<file path="config.mk">
export PLATFORM = ihp-sg13g2
export DESIGN_NAME = fifo_uart_tx
export DESIGN_NICKNAME = d
export VERILOG_FILES = /design/src/rtl/fifo_uart_pkg.sv /design/src/rtl/uart_baud_gen.sv /design/src/rtl/fifo_uart_tx.sv
export SDC_FILE = /design/constraint.sdc
export NUM_CORES = 1
export LEC_CHECK = 0
export BUFFER_PORTS_ARGS = -buffer_cell sg13g2_buf_2
export CORE_UTILIZATION = 45
export DETAILED_ROUTE_END_ITERATION = 16
export PLACE_DENSITY_LB_ADDON = 0.2
export SETUP_SLACK_MARGIN = 0.4
export SYNTH_ARGS = -nofsm -noshare
export SYNTH_HDL_FRONTEND = slang
export SYNTH_SLANG_ARGS = --single-unit
</file>
<file path="constraint.sdc">
create_clock -name clk -period 1.8 [get_ports clk]
set_input_delay 0.18 -clock clk [delete_from_list [all_inputs] [get_ports clk]]
set_output_delay 0.18 -clock clk [all_outputs]
set_load 0.03 [all_outputs]
</file>
<file path="src/rtl/fifo_uart_pkg.sv">
// Shared types for the FIFO-fed UART transmitter.
package fifo_uart_pkg;

    typedef enum logic [2:0] {IDLE, START, DATA, PARITY, STOP} tx_state_t;

    localparam logic TX_IDLE_LVL = 1'b1;

endpackage

</file>
<file path="src/rtl/uart_baud_gen.sv">
// Bit-period timer: free-running down-counter, tick marks the last cycle of each bit.
module uart_baud_gen #(
    parameter int CLK_DIV = 16
) (
    input  logic clk,
    input  logic rst_n,
    input  logic clear,
    output logic tick
);

    localparam int CW = $clog2(CLK_DIV);

    logic [CW-1:0] cnt;

    // Reload on clear so a new frame's first bit lasts exactly CLK_DIV cycles.
    always_ff @(posedge clk or negedge rst_n) begin
        if (!rst_n) begin
            cnt <= '0;
        end else if (clear || cnt == '0) begin
            cnt <= CW'(CLK_DIV - 1);
        end else begin
            cnt <= cnt - 1'b1;
        end
    end

    assign tick = (cnt == '0);

endmodule

</file>
<file path="src/rtl/fifo_uart_tx.sv">
// FIFO read-side consumer that serialises each byte as 8N1, LSB first.
// Define UART_TX_PARITY_EN to add an even-parity bit after the data bits.
module fifo_uart_tx
    import fifo_uart_pkg::*;
#(
    parameter int CLK_DIV = 16,
    parameter int DATA_W  = 8
) (
    input  logic              clk,
    input  logic              rst_n,
    input  logic              enable,
    input  logic [DATA_W-1:0] fifo_data,
    input  logic              fifo_empty,
    output logic              fifo_pop,
    output logic              tx,
    output logic              busy
);

    localparam int BW = (DATA_W > 1) ? $clog2(DATA_W) : 1;

    tx_state_t         state;
    logic [DATA_W-1:0] shift;
    logic [BW-1:0]     bit_idx;
    logic              tick;
    logic              start_frame;

    // A frame starts from IDLE or straight out of the last STOP cycle; never while in reset.
    assign start_frame = rst_n && enable && !fifo_empty &&
                         ((state == IDLE) || (state == STOP && tick));
    assign fifo_pop    = start_frame;

    uart_baud_gen #(.CLK_DIV(CLK_DIV)) u_baud (
        .clk   (clk),
        .rst_n (rst_n),
        .clear (start_frame),
        .tick  (tick)
    );

`ifdef UART_TX_PARITY_EN
    logic parity;

    always_ff @(posedge clk or negedge rst_n) begin
        if (!rst_n) begin
            parity <= 1'b0;
        end else if (start_frame) begin
            parity <= ^fifo_data;
        end
    end
`endif

    always_ff @(posedge clk or negedge rst_n) begin
        if (!rst_n) begin
            state   <= IDLE;
            shift   <= '0;
            bit_idx <= '0;
            tx      <= TX_IDLE_LVL;
            busy    <= 1'b0;
        end else if (start_frame) begin
            state   <= START;
            shift   <= fifo_data;
            bit_idx <= '0;
            tx      <= ~TX_IDLE_LVL;
            busy    <= 1'b1;
        end else if (tick) begin
            case (state)
                IDLE: begin
                    state <= IDLE;
                end
                START: begin
                    state <= DATA;
                    tx    <= shift[0];
                    shift <= shift >> 1;
                end
                DATA: begin
                    if (bit_idx == BW'(DATA_W - 1)) begin
`ifdef UART_TX_PARITY_EN
                        state <= PARITY;
                        tx    <= parity;
`else
                        state <= STOP;
                        tx    <= TX_IDLE_LVL;
`endif
                    end else begin
                        bit_idx <= bit_idx + 1'b1;
                        tx      <= shift[0];
                        shift   <= shift >> 1;
                    end
                end
                PARITY: begin
                    state <= STOP;
                    tx    <= TX_IDLE_LVL;
                end
                STOP: begin
                    state <= IDLE;
                    busy  <= 1'b0;
                end
                default: begin
                    state <= IDLE;
                    tx    <= TX_IDLE_LVL;
                    busy  <= 1'b0;
                end
            endcase
        end
    end

endmodule

</file>
<file path="ihp-sg13g2_excerpts/config.mk">
# From ihp-sg13g2/config.mk (excerpt)
# The design's config.mk overrides what is set with ?=.
export DONT_USE_CELLS += \
sg13g2_lgcp_1 \
sg13g2_sighold \
sg13g2_slgcp_1 \
sg13g2_dfrbp_2
export MIN_ROUTING_LAYER    ?= Metal2
export MAX_ROUTING_LAYER    ?= Metal5
</file>
<file path="ihp-sg13g2_excerpts/tech.lef">
# From ihp-sg13g2/lef/sg13g2_tech.lef (excerpt)
LAYER Metal2
  TYPE ROUTING ;
  DIRECTION VERTICAL ;
  PITCH 0.48 ;
  WIDTH 0.20 ;
END Metal2
LAYER Metal3
  TYPE ROUTING ;
  DIRECTION HORIZONTAL ;
  PITCH 0.42 ;
  WIDTH 0.20 ;
END Metal3
LAYER Metal4
  TYPE ROUTING ;
  DIRECTION VERTICAL ;
  PITCH 0.48 ;
  WIDTH 0.20 ;
END Metal4
LAYER Metal5
  TYPE ROUTING ;
  DIRECTION HORIZONTAL ;
  PITCH 0.42 ;
  WIDTH 0.20 ;
END Metal5
# From ihp-sg13g2/lef/sg13g2_stdcell.lef (excerpt)
SITE CoreSite
  CLASS CORE ;
  SIZE 0.48 BY 3.78 ;
END CoreSite
</file>
<file path="ihp-sg13g2_excerpts/setRC.tcl">
# From ihp-sg13g2/setRC.tcl (excerpt)
# kohm/um and pF/um, for estimates until the routed wires are extracted.
set_layer_rc -layer Metal2 -resistance 2.53519E-03 -capacitance 1.69121E-04
set_layer_rc -layer Metal3 -resistance 1.54329E-03 -capacitance 1.82832E-04
set_layer_rc -layer Metal4 -resistance 6.31424E-04 -capacitance 1.66454E-04
set_layer_rc -layer Metal5 -resistance 6.84051E-04 -capacitance 8.57431E-05
set_wire_rc -signal -resistance 2.07259E-03 -capacitance 1.73072E-04
set_wire_rc -clock -resistance 2.48603E-03 -capacitance 1.44812E-04
</file>
<file path="ihp-sg13g2_excerpts/cells.lib">
/* Excerpt of the cell library that the flow read, with its values unchanged. Cells: for some kinds
   of gate, the type with the most instances after synthesis of the first run. Some cells of the
   worst setup path after synthesis of the first run are included. Some of that path's arcs have
   their delay table, in full. Where several tables fit an arc's edges, the slowest sets its delay;
   tables that set no delay on this path are left out. Further tables are examples, with their first
   few index points only. Everything else is left out. */
/* ihp-sg13g2/lib/sg13g2_stdcell_typ_1p20V_25C.lib */
library (sg13g2_stdcell_typ_1p20V_25C) {
  delay_model : table_lookup;
  capacitive_load_unit (1,pf);
  leakage_power_unit : "1pW";
  time_unit : "1ns";
  voltage_unit : "1V";
  nom_temperature : 25;
  nom_voltage : 1.2;
  operating_conditions (sg13g2_stdcell_typ_1p20V_25C) {
    process : 1;
    temperature : 25;
    voltage : 1.2;
  }
  power_lut_template (POWER_7x7ds1) {
    variable_1 : input_transition_time;
    variable_2 : total_output_net_capacitance;
  }
  lu_table_template (TIMING_DELAY_7x7ds1) {
    variable_1 : input_net_transition;
    variable_2 : total_output_net_capacitance;
  }
  power_lut_template (passive_POWER_7x1ds1) {
    variable_1 : input_transition_time;
  }
  cell (sg13g2_a21o_1) {
    area : 12.7008;
    pin (X) {
      direction : "output";
      function : "((A1*A2)+B1)";
      timing () {
        related_pin : "B1";
        timing_sense : positive_unate;
        timing_type : combinational;
        when : "(A1 * !A2)";
        cell_rise (TIMING_DELAY_7x7ds1) {
          index_1 ("0.0186, 0.0966, 0.174, 0.3294, 0.6408, 1.263, 2.5074");
          index_2 ("0.001, 0.0234, 0.039, 0.0648, 0.108, 0.18, 0.3");
          values ( \
            "0.0528939, 0.119182, 0.162454, 0.234033, 0.353477, 0.552233, 0.883901", \
            "0.0869486, 0.154797, 0.198204, 0.269648, 0.389098, 0.588219, 0.919637", \
            "0.1082, 0.178382, 0.221807, 0.293328, 0.412742, 0.611809, 0.94361", \
            "0.137853, 0.21279, 0.256154, 0.327663, 0.447181, 0.64617, 0.977618", \
            "0.178423, 0.263195, 0.306937, 0.377996, 0.497731, 0.696729, 1.02797", \
            "0.22932, 0.331993, 0.376173, 0.446838, 0.56613, 0.765371, 1.09687", \
            "0.294517, 0.42102, 0.470715, 0.5439, 0.663556, 0.86313, 1.19448" \
          );
        }
      }
    }
    pin (A1) {
      direction : "input";
      capacitance : 0.00271758;
    }
    pin (A2) {
      direction : "input";
      capacitance : 0.00280734;
    }
    pin (B1) {
      direction : "input";
      capacitance : 0.00263163;
    }
  }
  cell (sg13g2_buf_4) {
    area : 14.5152;
    pin (X) {
      direction : "output";
      function : "A";
      timing () {
        related_pin : "A";
        timing_sense : positive_unate;
        timing_type : combinational;
        cell_fall (TIMING_DELAY_7x7ds1) {
          index_1 ("0.0186, 0.0966, 0.174, 0.3294, 0.6408, 1.263, 2.5074");
          index_2 ("0.001, 0.0936, 0.156, 0.2592, 0.432, 0.72, 1.2");
          values ( \
            "0.0624446, 0.126646, 0.162059, 0.219971, 0.3164, 0.47678, 0.744084", \
            "0.0998451, 0.165055, 0.200625, 0.258456, 0.354944, 0.515315, 0.782426", \
            "0.124525, 0.191821, 0.227359, 0.285247, 0.381483, 0.541902, 0.809068", \
            "0.159644, 0.231784, 0.267445, 0.325087, 0.421314, 0.581694, 0.848629", \
            "0.206049, 0.287523, 0.324136, 0.381138, 0.476863, 0.636349, 0.903047", \
            "0.260422, 0.356317, 0.393672, 0.451581, 0.546171, 0.704788, 0.970741", \
            "0.316414, 0.433542, 0.476436, 0.536923, 0.632485, 0.792146, 1.05667" \
          );
        }
      }
    }
    pin (A) {
      direction : "input";
      capacitance : 0.00370215;
    }
  }
  cell (sg13g2_dfrbpq_1) {
    area : 48.9888;
    cell_leakage_power : 510.516;
    pin (Q) {
      direction : "output";
      function : "IQ";
    }
    pin (CLK) {
      direction : "input";
      capacitance : 0.00276968;
      internal_power () {
        rise_power (passive_POWER_7x1ds1) {
          index_1 ("0.0186, 0.0966, 0.174");
          values ( \
            "0.0110468, 0.0106605, 0.0106869" \
          );
        }
      }
    }
    pin (D) {
      direction : "input";
      capacitance : 0.00141962;
    }
    pin (RESET_B) {
      direction : "input";
      capacitance : 0.00508666;
    }
    ff (IQ,IQN) {
      clear : "RESET_B'";
      clocked_on : "CLK";
      next_state : "D";
    }
  }
  cell (sg13g2_inv_1) {
    area : 5.4432;
    cell_leakage_power : 63.0032;
    pin (Y) {
      direction : "output";
      function : "!(A)";
    }
    pin (A) {
      direction : "input";
      capacitance : 0.00286745;
    }
  }
  cell (sg13g2_mux2_1) {
    area : 18.144;
    cell_leakage_power : 246.339;
    pin (X) {
      direction : "output";
      function : "(!S*A0)+(S*A1)";
      internal_power () {
        related_pin : "S";
        rise_power (POWER_7x7ds1) {
          index_1 ("0.0186, 0.0966");
          index_2 ("0.001, 0.0234");
          values ( \
            "0.00907677, 0.00945737", \
            "0.00898543, 0.00934673" \
          );
        }
      }
    }
    pin (A0) {
      direction : "input";
      capacitance : 0.00278055;
    }
    pin (A1) {
      direction : "input";
      capacitance : 0.00288461;
    }
    pin (S) {
      direction : "input";
      capacitance : 0.00505031;
    }
  }
  cell (sg13g2_nand2_1) {
    area : 7.2576;
    cell_leakage_power : 81.2456;
    pin (Y) {
      direction : "output";
      function : "!(A*B)";
    }
    pin (A) {
      direction : "input";
      capacitance : 0.00288593;
    }
    pin (B) {
      direction : "input";
      capacitance : 0.00297812;
    }
  }
  cell (sg13g2_nand2_2) {
    area : 10.8864;
    pin (Y) {
      direction : "output";
      function : "!(A*B)";
      timing () {
        related_pin : "B";
        timing_sense : negative_unate;
        timing_type : combinational;
        cell_fall (TIMING_DELAY_7x7ds1) {
          index_1 ("0.0186, 0.0966, 0.174, 0.3294, 0.6408, 1.263, 2.5074");
          index_2 ("0.001, 0.0468, 0.078, 0.1296, 0.216, 0.36, 0.6");
          values ( \
            "0.0335398, 0.133185, 0.199677, 0.309473, 0.493418, 0.799786, 1.31017", \
            "0.0573555, 0.170153, 0.237361, 0.347459, 0.53152, 0.838136, 1.34871", \
            "0.0707263, 0.201703, 0.271956, 0.383336, 0.567648, 0.874229, 1.38559", \
            "0.0874377, 0.253501, 0.332187, 0.450887, 0.638709, 0.946017, 1.45676", \
            "0.109149, 0.33448, 0.431088, 0.567201, 0.771483, 1.08904, 1.60204", \
            "0.141235, 0.454795, 0.580609, 0.752435, 0.993675, 1.34648, 1.8855", \
            "0.190172, 0.620193, 0.797667, 1.02807, 1.33693, 1.76615, 2.37824" \
          );
        }
      }
    }
    pin (A) {
      direction : "input";
      capacitance : 0.00559162;
    }
    pin (B) {
      direction : "input";
      capacitance : 0.00571313;
    }
  }
  cell (sg13g2_o21ai_1) {
    area : 9.072;
    cell_leakage_power : 126.64;
    pin (Y) {
      direction : "output";
      function : "!((A1+A2)*B1)";
    }
    pin (A1) {
      direction : "input";
      capacitance : 0.00337155;
    }
    pin (A2) {
      direction : "input";
      capacitance : 0.0033406;
    }
    pin (B1) {
      direction : "input";
      capacitance : 0.00320963;
    }
  }
}
</file>
* The excerpt's cells in the synthesized netlist of the first run
** Instances and area
- dfrbpq_1 :: number 20, area of all instances 979.8 um^2
- mux2_1 :: number 10, area of all instances 181.4 um^2
- o21ai_1 :: number 8, area of all instances 72.6 um^2
- inv_1 :: number 6, area of all instances 32.7 um^2
- nand2_1 :: number 5, area of all instances 36.3 um^2
- buf_4 :: number 2, area of all instances 29.0 um^2
- a21o_1 :: number 2, area of all instances 25.4 um^2
- nand2_2 :: number 2, area of all instances 21.8 um^2
- other types (20) :: number 33, area of all instances 408.2 um^2
- total :: number 88, area of all instances 1787.1 um^2

* Cell delays on the worst setup path before layout of the first run
No wires, ideal clock.
** Launch
- Path type :: reg2reg
- Clock arrival at the launching flip-flop :: 0.0000 ns
** Arc by arc
- dfrbpq_1 :: arc CLK to Q, transitions rise to fall, slew at the input 0.0000 ns, load 0.0224 pF, arc delay 0.1976 ns
- or4_1 :: arc C to X, transitions fall to fall, slew at the input 0.0757 ns, load 0.0036 pF, arc delay 0.1949 ns
- buf_4 :: arc A to X, transitions fall to fall, slew at the input 0.0439 ns, load 0.0202 pF, arc delay 0.0880 ns
- nand2_2 :: arc B to Y, transitions fall to rise, slew at the input 0.0312 ns, load 0.0092 pF, arc delay 0.0409 ns
- nand2_2 :: arc B to Y, transitions rise to fall, slew at the input 0.0364 ns, load 0.0312 pF, arc delay 0.1067 ns
- inv_1 :: arc A to Y, transitions fall to rise, slew at the input 0.1066 ns, load 0.0416 pF, arc delay 0.1845 ns
- and2_1 :: arc B to X, transitions rise to rise, slew at the input 0.1798 ns, load 0.0027 pF, arc delay 0.1294 ns
- a21o_1 :: arc B1 to X, transitions rise to rise, slew at the input 0.0293 ns, load 0.0014 pF, arc delay 0.0588 ns
** End of the path
- Arrival :: 1.0007 ns
- Data required time :: 1.6834 ns
- Path slack :: 0.6827 ns

==> results of run 1 <==
## metal layers
| metal | share of wire | wire length [µm] | up-vias | GRT usage |
|---|---|---|---|---|
| Metal4 | 0.020 | 53 | 0 | 0 |
| Metal1 | - | - | 376 | - |
| Metal5 | 0 | 0 | - | 0 |
| Metal3 | 0.48 | 1280 | 11 | 0.0805 |
| Metal2 | 0.50 | 1360 | 289 | 0.101 |
## logic make-up (layout without fill, tap and decap cells)
family | Yosys count | count (layout)
AO/OA/AOI/OAI | 13 | 13
flip-flops | 20 | 20
multiplexers | 14 | 14
AND/OR/NAND/NOR | 30 | 30
XOR/XNOR | 2 | 2
buffers and inverters | 9 | 34
## stage by stage
| stage | hold WS (ns) | setup WS (ns) |
|---|---|---|
| finish | 0.205 | 0.485 |
| global route | 0.179 | 0.402 |
| CTS | 0.198 | 0.405 |
| detailed placement | 0.283 | 0.448 |
| global placement | 0.284 | 0.466 |
| floorplan | 0.269 | 0.683 |
## final cells by class
| class | count | area (µm²) |
|---|---|---|
| clock buffer | 5 | 45.4 |
| fill | 222 | 1790 |
| inverter | 6 | 34.5 |
| multi-input combinational | 59 | 729 |
| sequential | 20 | 980 |
| timing repair buffer | 23 | 192 |
## layout by cell type, fill, tap and decap left out, drive strengths merged, types with 2 or more instances in the layout
| cell type | n |
|---|---|
| dfrbpq | 20 |
| inv | 6 |
| nor4 | 2 |
| nand3 | 4 |
| o21ai | 8 |
| xor2 | 2 |
| nand2 | 7 |
| mux2 | 14 |
| nand4 | 2 |
| nand2b | 3 |
| a21o | 2 |
| buf | 28 |
| nor2 | 4 |
| a21oi | 2 |
## critical path: cells and delay by family (launching register included)
| family | cells | cell delay (ns) |
|---|---|---|
| flip-flops | 1 | 0.23 |
| buffers and inverters | 1 | 0.21 |
| multiplexers | 2 | 0.30 |
| AND/OR/NAND/NOR | 3 | 0.47 |
## flip-flops by register name, indices dropped and copies added (netlist names)
register,cells
shift,8
busy,1
u_baud.cnt,4
state,3
tx,1
bit_idx,3
## worst max-delay path by stage
stage | start | end | depth (start not counted)
3_5_place_dp | u_baud.cnt[0] | shift[1] | 6
3_3_place_gp | u_baud.cnt[0] | shift[3] | 6
4_1_cts | u_baud.cnt[1] | fifo_pop | 5
6_report | state[1] | shift[1] | 6
2_1_floorplan | u_baud.cnt[0] | shift[7] | 7
5_1_grt | state[1] | shift[3] | 6
## where the power goes
| part | switching, mW | internal (mW) | total (mW) |
|---|---|---|---|
| clock network | 0.0924 | 0.0553 | 0.148 |
| logic | 0.0245 | 0.0243 | 0.0488 |
| registers | 0.00590 | 0.598 | 0.604 |
| total | 0.123 | 0.677 | 0.800 |
## what timing repair did
item,CTS,global route
setup buffers,0,5
resized for setup,0,2
endpoints found under the setup margin,1,8
pin swaps,1,2
==> summary.log, run 1 <==
qor: clock_network.cts.root.buffer_cell buf_2
qor: yosys.post_synth_mux_area_share 0.146
qor: route.detailroute.via_count 676
qor: worst_hold_path.hold_class in -> reg
qor: setup_path.cp-start-kind flop
qor: timing.final_max_slew_viol_count 0
qor: power_and_ir_drop.p_per_area 404 nW/µm²
qor: placement.number_of_placed_instances_taps_included 103
qor: setup_path.cell_with_the_biggest_individual_delay_on_the_critical_path dfrbpq_1
qor: floorplanning.ios 15
qor: setup_path.worst_r2r_path_depth 6
qor: timing.drv_fanout 0
qor: yosys.syn-num-nets 100
qor: clock_network.cts.reportedPaths.clkPinSlew 0.06 ns
qor: yosys.ys_dominant_reg_cell dfrbpq_1
qor: setup_path.rr_endpoint shift[1]
qor: status.run_status complete, no violations
qor: yosys.area_of_the_mapped_netlist 1790 µm²
qor: global_routing.global_route.overflow_total 0
qor: timing.max_slew.worst_pin.slew 0.225 ns
qor: timing.hold_violations 0
qor: floorplanning.core_area 3770 µm²
qor: setup_path.worstPathRequired 1.89 ns
qor: route.antenna_left 0
qor: setup_path.worst_path_largest_cell_delay 0.23 ns
qor: timing.shortest_period_the_worst_path_allows 1.31 ns
qor: yosys.synth.lib_cells_used.distinct 28
qor: global_routing.vias_in_the_first_global_route 745
qor: power_and_ir_drop.totalPowerFinal 0.800 mW
qor: yosys.syn_inst 88
qor: floorplanning.tapCellCount 0
qor: yosys.ys_warn_count 1
qor: route.detail_route.drc_violations 0
qor: yosys.synth_simple_gate_area_frac 0.171
qor: yosys.ys_seq_area_frac 0.548
qor: global_routing.antenna_found_initial 0
qor: clock_network.cts_num_sinks 20
qor: final_layout.final_instance_count_without_filler_cells 113
qor: clock_network.number_of_cts_inserted_buffers 5
qor: yosys.synth_compound_gate_area_share 0.0710
qor: final_layout.areaGrowthSynthToFinish 10.9%
qor: yosys.synth_top_cell_by_area dfrbpq_1
qor: timing.total_negative_setup_slacks 0 ns
qor: timing.slew_headroom 0.910
qor: setup_path.critPathMaxFanout 8
qor: placement.dp_hpwl 1.91 mm
qor: setup_path.crit_path_end_kind flop
qor: placement.placement.cell_area 1890 µm²
qor: yosys.synthMostInstantiatedCell dfrbpq_1
qor: route.post_route_wl 2.70 mm
qor: yosys.ys_ff_latch 20
qor: floorplanning.die_area 9610 µm²
qor: yosys.synth_commonest_cells dfrbpq_1 (20), mux2_1 (10), o21ai_1 (8), inv_1 (6), nand2_1 (5)
qor: yosys.postSynthAreaPerCell 20.3 µm²
qor: setup_path.worst-setup-path-type reg -> reg
qor: setup_path.crit_path_cell_trace nor2_2 -> and4_2 -> nand2_2 -> buf_1 -> mux2_2 -> mux2_1
qor: placement.globalplace.congestion 0.465
qor: route.drt_iter0_drc 21
qor: route.detail_route.vias_per_cell 5.98
qor: floorplanning.chipWidth 98.0 µm
qor: yosys.main_combinational_cell_family_by_area_after_synthesis simple AND/OR/NAND/NOR gates
qor: timing.grt_setup_unrepaired false
qor: clock_network.clock_tree_from_tritoncts built
qor: run.cap_violations 0
qor: power_and_ir_drop.vdd_drop_max 1.10 mV
qor: setup_path.cp_data_arrival_time 1.40 ns
qor: floorplanning.site_row_count 16
qor: global_routing.pin_count_of_the_biggest_net_entering_global_routing 9
qor: final_layout.final_net_count 127
qor: yosys.post_synth_main_area_contributors dfrbpq_1 (55%), mux2_1 (10%), mux2_2 (4.5%)
qor: clock_network.cts.htree.levels 2
qor: clock_network.worst_skew_pair.late_latency 0.20 ns
qor: final_layout.antenna-diode-count 0
qor: route.drt-pass1-iter-count 4
qor: worst_hold_path.hold-path-cell-count 3
qor: worst_hold_path.min_delay_worst_endpoint shift[7]
qor: final_layout.finish.utilization 0.525
qor: global_routing.grt_resource_usage_total 0.0447
qor: final_layout.final_design_area_no_fill 1980 µm²
qor: yosys.synth_top_cell_area_share 0.548
qor: yosys.post_synth_xor_area_fraction 0.0162
qor: clock_network.clock_path_buffers 2
qor: setup_path.r2r_start state[1]
qor: floorplanning.initial_utilization 0.474
qor: timing.clock_skew 0.00771 ns
qor: timing.finalSetupViolations 0
qor: final_layout.drive_gt1_frac 0.265
qor: setup_path.ff2ff_setup_slack 0.49 ns
qor: timing.post-route-period-util 0.730
qor: placement.number_of_i_o_port_buffers 14
qor: timing.fmax 761 MHz
qor: route.avgRoutedWirePerCell 23.9 µm
qor: floorplanning.floorplan.die.height 98.0 µm
qor: worst_hold_path.holdCritStartpoint fifo_data[7]
qor: global_routing.grt_pass1_wl 4.33 mm
qor: clock_network.cts-hold-fix-buffers 0
qor: power_and_ir_drop.leakage 120 nW
(Power assumes the default switching activity.)
==> inputs of run 2 (changes only) <==
Settings changed: ABC_AREA from default to 1.
Clock period 1.8 ns to 1.1 ns, I/O delays scaled along.
==> summary.log, run 2 <==
qor: worst_hold_path.hold_class in -> reg
qor: global_routing.grt_resource_usage_total 0.0558 [+0.0111]
qor: timing.max_slew.worst_pin.slew 0.230 ns [+0.00521 ns]
qor: timing.clock_skew 0.00659 ns [-0.00112 ns]
qor: yosys.synth.lib_cells_used.distinct 17 [-39%]
qor: yosys.syn-num-nets 141 [+41%]
qor: yosys.synth_commonest_cells nand2_1 (37), nand2_2 (22), dfrbpq_1 (20), nand3_1 (15), inv_1 (9)
qor: yosys.ys_warn_count 1 [unchanged]
qor: final_layout.final_net_count 192 [+51%]
qor: clock_network.cts.root.buffer_cell buf_2
qor: final_layout.final_common_cell nand2_1
qor: yosys.ys_seq_area_frac 0.505 [-0.0431]
qor: final_layout.areaGrowthSynthToFinish 24.5%
qor: yosys.synth_top_cell_by_area dfrbpq_1
qor: clock_network.clock_path_buffers 2 [unchanged]
qor: setup_path.cp-start-kind flop
qor: power_and_ir_drop.logic_pwr_share 0.328 [+0.267]
qor: yosys.ys_ff_latch 20 [unchanged]
qor: yosys.synth_top_cell_area_share 0.505 [-0.0431]
qor: route.detail_route.vias_per_cell 5.31 [-11%]
qor: floorplanning.tapCellCount 0 [unchanged]
qor: timing.slew_headroom 0.908 [-0.00208]
qor: global_routing.global_route.overflow_total 0 [unchanged]
qor: setup_path.worstPathRequired 0.99 ns [-0.90 ns]
qor: route.metal4RoutedLength 65 µm [+23%]
qor: route.dr_wl_metal3 1.42 mm [+10%]
qor: timing.hold_violations 0 [unchanged]
qor: route.drt-pass1-iter-count 4 [unchanged]
qor: timing.finalSetupViolations 0 [unchanged]
qor: floorplanning.die_area 10100 µm² [+5.4%]
qor: route.post_route_wl 3.55 mm [+31%]
qor: power_and_ir_drop.power_switching_share 0.290 [+0.137]
qor: setup_path.crit_path_end_kind primary output
qor: yosys.ys_dominant_reg_cell dfrbpq_1
qor: timing.final.setup.worst_slack 0.0709 ns [-0.414 ns]
qor: clock_network.cts-hold-fix-buffers 0 [unchanged]
qor: setup_path.cp_data_arrival_time 0.92 ns [-0.48 ns]
qor: power_and_ir_drop.leakage 108 nW [-10%]
qor: floorplanning.floorplan.die.height 101 µm [+2.7%]
qor: global_routing.vias_in_the_first_global_route 1028 [+38%]
qor: final_layout.layout_top_registers shift x8, u_baud.cnt x4
qor: power_and_ir_drop.power_share_of_the_sequential_group 0.566 [-0.188]
qor: route.antenna_left 0 [unchanged]
qor: final_layout.largest_register shift
qor: clock_network.worst_skew_pair.late_latency 0.20 ns [about the same]
qor: timing.final_max_slew_viol_count 0 [unchanged]
qor: clock_network.cts.htree.levels 2 [unchanged]
qor: setup_path.worst-setup-path-type reg -> out
qor: route.avgRoutedWirePerCell 19.6 µm [-18%]
qor: yosys.post_synth_main_area_contributors dfrbpq_1 (51%), nand2_1 (14%), nand2_2 (12%)
qor: floorplanning.chipWidth 101 µm [+2.7%]
qor: placement.dp_slack 0.0721 ns [-0.376 ns]
qor: yosys.synthMostInstantiatedCell nand2_1
qor: setup_path.ff2ff_setup_slack 0.08 ns [-0.41 ns]
qor: clock_network.clock_tree_from_tritoncts built
qor: setup_path.critPathMaxFanout 4 [-4]
qor: final_layout.number_of_flip_flops_under_the_largest_register_name 8 [unchanged]
qor: floorplanning.core_area 3950 µm² [+4.6%]
qor: timing.post-route-period-util 0.936
qor: power_and_ir_drop.power.share.clock 0.106 [-0.079]
qor: global_routing.pin_count_of_the_biggest_net_entering_global_routing 9 [unchanged]
qor: clock_network.cts_num_sinks 20 [unchanged]
qor: floorplanning.initial_utilization 0.491 [+0.0177]
qor: placement.dp_hpwl 2.59 mm [+36%]
qor: yosys.area_of_the_mapped_netlist 1940 µm² [+8.5%]
qor: final_layout.filler_cell_count 223 [+0.45%]
qor: timing.fmax 972 MHz
qor: clock_network.cts.reportedPaths.clkPinSlew 0.07 ns [about the same]
qor: timing.total_negative_setup_slacks 0 ns [unchanged]
qor: timing.drv_fanout 0 [unchanged]
qor: power_and_ir_drop.p_per_area 1120 nW/µm² [+180%]
qor: route.metal2_length 2.06 mm [+52%]
qor: global_routing.antenna_found_initial 0 [unchanged]
qor: clock_network.number_of_cts_inserted_buffers 5 [unchanged]
qor: timing.shortest_period_the_worst_path_allows 1.03 ns
qor: run.cap_violations 0 [unchanged]
qor: route.detail_route.drc_violations 0 [unchanged]
qor: power_and_ir_drop.vdd_drop_max 8.83 mV [+700%]
qor: final_layout.antenna-diode-count 0 [unchanged]
qor: final_layout.final_instance_count_without_filler_cells 181 [+60%]
qor: power_and_ir_drop.net_load_switching_power 0.783 mW [+540%]
qor: final_layout.mostFrequentLayoutCells nand2_1 (36), buf_1 (26), buf_2 (24)
qor: floorplanning.site_row_count 16 [unchanged]
qor: power_and_ir_drop.internal_power 1.92 mW [+180%]
qor: yosys.postSynthAreaPerCell 15.0 µm² [-26%]
qor: yosys.syn_inst 129 [+47%]
qor: global_routing.grt_pass1_wl 5.99 mm [+38%]
qor: floorplanning.ios 15 [unchanged]
qor: placement.globalplace.congestion 0.470 [+1.1%]
qor: placement.number_of_i_o_port_buffers 14 [unchanged]
qor: timing.grt_setup_unrepaired true
qor: status.run_status complete, no violations
qor: route.detailroute.via_count 961 [+42%]
qor: route.drt_iter0_drc 82 [+290%]
qor: placement.number_of_placed_instances_taps_included 158 [+53%]
qor: final_layout.drive_gt1_frac 0.326 [+0.0605]
-- run 2: final timing paths --
kind	start	endpoint	cells past startpoint
max in group asynchronous	rst_n	state[0]	3
min in group asynchronous	rst_n	shift[2]	2
hold / removal	fifo_data[7]	shift[7]	3
setup reg to reg	u_baud.cnt[0]	shift[6]	8
setup / recovery	state[1]	fifo_pop	6
hold reg to reg	shift[1]	shift[1]	2
-- run 2: timing repair --
| item | 4_1_cts | 5_1_grt |
|---|---|---|
| setup endpoints to repair | 21 | 21 |
| setup buffers | 12 | 3 |
| endpoints found under the hold margin | 0 | 0 |
| resized for setup | 13 | 3 |
| pin swaps | 10 | 4 |
-- run 2: per-layer routing --
layer / part of all wire / track usage
Metal5: 0 / 0
Metal2: 0.58 / 0.145
Metal3: 0.40 / 0.0848
Metal4: 0.018 / 0.000495
-- run 2: stage by stage --
stage | hold slack (ns) | instance area, µm² | total power [mW] | util
finish | 0.0677 | 2410 | 2.70 | 0.612
global route | 0.0527 | 2410 | 2.86 | 0.612
CTS | 0.0621 | 2370 | 2.67 | 0.601
detailed placement | 0.284 | 2170 | 2.30 | 0.549
global placement | 0.273 | 2170 | 2.27 | 0.549
floorplan | 0.207 | 1950 | 2.07 | -
-- run 2: power groups by stage --
stage / Clock (mW) / Sequential (mW) / Combinational, mW
after floorplan: 0 / 1.53 / 0.538
after detailed placement: 0 / 1.54 / 0.765
after global routing: 0.326 / 1.55 / 0.987
after global placement: 0 / 1.53 / 0.742
after CTS: 0.294 / 1.53 / 0.848
final: 0.287 / 1.53 / 0.886
-- run 2: layout make-up --
cell class	count	area, µm²	share of cell area
Sequential cell	20	985	0.408
Multi-Input combinational cell	98	889	0.368
Timing Repair Buffer	46	425	0.176
Clock buffer	8	67.1	0.0278
Inverter	9	49.0	0.0203
-- run 2: cell families after synthesis --
| logic type | after synthesis | synth area share |
|---|---|---|
| and+or+nand+nor | 88 | 0.392 |
| DFF | 20 | 0.505 |
| buffers and inverters | 11 | 0.0449 |
| AOI/OAI and AO/OA | 9 | 0.0505 |
| xor gates and xnor gates | 1 | 0.00748 |
-- run 2: worst max-delay path, stage by stage (launching register included) --
cell and delay (ns):
dfrbpq_2 0.21, nor2_2 0.09, nand2_1 0.10, buf_1 0.09
a21oi_2 0.06, buf_2 0.09, buf_8 0.08
==> inputs of run 3 (changes only) <==
Settings changed: CTS_CLUSTER_SIZE from default to 4, MAX_ROUTING_LAYER from default to Metal4.
==> summary.log, run 3 (same netlist as run 2, synthesis figures left out) <==
qor: status.run_status complete, no violations
qor: final_layout.final_common_cell nand2_1
qor: global_routing.antenna_found_initial 0 [unchanged]
qor: timing.final.setup.worst_slack 0.0727 ns [+0.00174 ns]
qor: final_layout.layout_top_registers shift x8, u_baud.cnt x4
qor: timing.slew_headroom 0.910 [+0.00156]
qor: final_layout.drive_gt1_frac 0.326 [unchanged]
qor: setup_path.worstPathRequired 0.99 ns [about the same]
qor: final_layout.final_net_count 192 [unchanged]
qor: global_routing.pin_count_of_the_biggest_net_entering_global_routing 9 [unchanged]
qor: final_layout.number_of_flip_flops_under_the_largest_register_name 8 [unchanged]
qor: final_layout.areaGrowthSynthToFinish 24.5% [unchanged]
qor: clock_network.cts.reportedPaths.clkPinSlew 0.07 ns [about the same]
qor: route.dr_wl_metal3 1.40 mm [-0.99%]
qor: route.post_route_wl 3.56 mm [+0.51%]
qor: timing.max_slew.worst_pin.slew 0.226 ns [-0.00391 ns]
qor: clock_network.number_of_cts_inserted_buffers 5 [unchanged]
qor: route.avgRoutedWirePerCell 19.7 µm [+0.51%]
qor: setup_path.critPathMaxFanout 4 [unchanged]
qor: final_layout.finish.utilization 0.612 [unchanged]
qor: power_and_ir_drop.vdd_drop_max 8.82 mV [-0.15%]
qor: route.metal4RoutedLength 29 µm [-55%]
qor: floorplanning.die_area 10100 µm² [unchanged]
qor: timing.grt_setup_unrepaired true
qor: timing.drv_fanout 0 [unchanged]
qor: placement.number_of_i_o_port_buffers 14 [unchanged]
qor: global_routing.vias_in_the_first_global_route 1028 [unchanged]
qor: final_layout.mostFrequentLayoutCells nand2_1 (36), buf_1 (26), buf_2 (24)
qor: setup_path.cp-start-kind flop
qor: clock_network.clock_path_buffers 2 [unchanged]
qor: final_layout.antenna-diode-count 0 [unchanged]
qor: floorplanning.ios 15 [unchanged]
qor: floorplanning.chipWidth 101 µm [unchanged]
qor: placement.dp_hpwl 2.59 mm [unchanged]
qor: setup_path.cp_data_arrival_time 0.92 ns [about the same]
qor: placement.dp_slack 0.0721 ns [unchanged]
qor: setup_path.worst-setup-path-type reg -> out
qor: floorplanning.initial_utilization 0.491 [unchanged]
qor: floorplanning.site_row_count 16 [unchanged]
qor: setup_path.crit_path_end_kind primary output
qor: floorplanning.floorplan.die.height 101 µm [unchanged]
qor: worst_hold_path.hold_class in -> reg
qor: final_layout.largest_register shift
qor: route.drt_iter0_drc 71 [-13%]
qor: floorplanning.tapCellCount 0 [unchanged]
qor: route.detailroute.via_count 966 [+0.52%]
qor: global_routing.grt_pass1_wl 6.01 mm [+0.37%]
qor: clock_network.cts_num_sinks 20 [unchanged]
qor: timing.finalSetupViolations 0 [unchanged]
qor: final_layout.final_instance_count_without_filler_cells 181 [unchanged]
qor: global_routing.grt_resource_usage_total 0.0777 [+0.0219]
qor: route.topRoutingLayerUsed Metal4
qor: placement.globalplace.congestion 0.579 [+23%]
qor: timing.fmax 973 MHz [+0.17%]
qor: floorplanning.core_area 3950 µm² [unchanged]
qor: route.detail_route.vias_per_cell 5.34 [+0.52%]
qor: timing.final_max_slew_viol_count 0 [unchanged]
qor: global_routing.global_route.overflow_total 0 [unchanged]
qor: clock_network.clock_tree_from_tritoncts built
qor: route.drt-pass1-iter-count 4 [unchanged]
qor: route.metal2_length 2.13 mm [+3.3%]
qor: clock_network.cts.htree.levels 2 [unchanged]
qor: timing.whs 0.0638 ns [-0.00393 ns]
qor: clock_network.cts.root.buffer_cell buf_2
qor: route.detail_route.drc_violations 0 [unchanged]
qor: timing.clock_skew 0.00616 ns [-0.000434 ns]
qor: timing.shortest_period_the_worst_path_allows 1.03 ns [-0.00174 ns]
qor: run.cap_violations 0 [unchanged]
qor: clock_network.worst_skew_pair.late_latency 0.20 ns [about the same]
qor: timing.post-route-period-util 0.934 [-0.00158]
qor: clock_network.cts-hold-fix-buffers 0 [unchanged]
qor: power_and_ir_drop.p_per_area 1120 nW/µm² [about the same]
qor: timing.hold_violations 0 [unchanged]
qor: route.antenna_left 0 [unchanged]
qor: placement.number_of_placed_instances_taps_included 158 [unchanged]
qor: power_and_ir_drop.leakage 108 nW [unchanged]
[run 3: metrics by stage]
| step | setup TNS [ns] | total power, mW | cell area, µm² |
|---|---|---|---|
| floorplan | 0 | 2.07 | 1950 |
| global placement | 0 | 2.27 | 2170 |
| detailed placement | 0 | 2.30 | 2170 |
| CTS | 0 | 2.67 | 2370 |
| global route | -0.165 | 2.86 | 2410 |
| finish | 0 | 2.70 | 2410 |
[run 3: path summary, 6_finish.rpt]
path	start	endpoint	slack [ns]	cells past startpoint
worst max-delay path	state[1]	fifo_pop	0.07	6
worst max register to register	u_baud.cnt[0]	shift[6]	0.08	8
max in group asynchronous	rst_n	state[0]	0.51	3
worst min register to register	tx	tx	0.31	2
worst min-delay path	fifo_data[7]	shift[7]	0.06	3
min in group asynchronous	rst_n	shift[4]	0.29	2
[run 3: layer usage]
metal / GRT usage / vias up
Metal1: - / 529
Metal2: 0.145 / 427
Metal3: 0.0848 / 10
Metal4: 0.000495 / 0
Metal5: - / -
[run 3: layout make-up]
class                      instances  area [µm²]
clock buffer                       8        67.1
fill                             223        1530
inverter                           9        49.0
multi-input combinational         98         889
sequential                        20         985
timing repair buffer              46         425
[run 3: repair_timing]
item                                    CTS  global route
hold endpoints to repair                  0             0
resized for setup                        13             3
endpoints found under the setup margin   21            21
pin swaps                                10             4
gates cloned                              0             0
setup buffers                            12             3
[run 3: power breakdown]
part           total, mW  internal [mW]  switching, mW
clock network      0.290          0.121          0.169
logic              0.884          0.392          0.492
registers           1.53           1.40          0.124
[run 3: worst max-delay path: stages, from the launching register on]
cell and delay [ns]:
dfrbpq_2 0.21, nor2_2 0.08, nand2_1 0.10, buf_1 0.09
a21oi_2 0.06, buf_2 0.09, buf_8 0.08
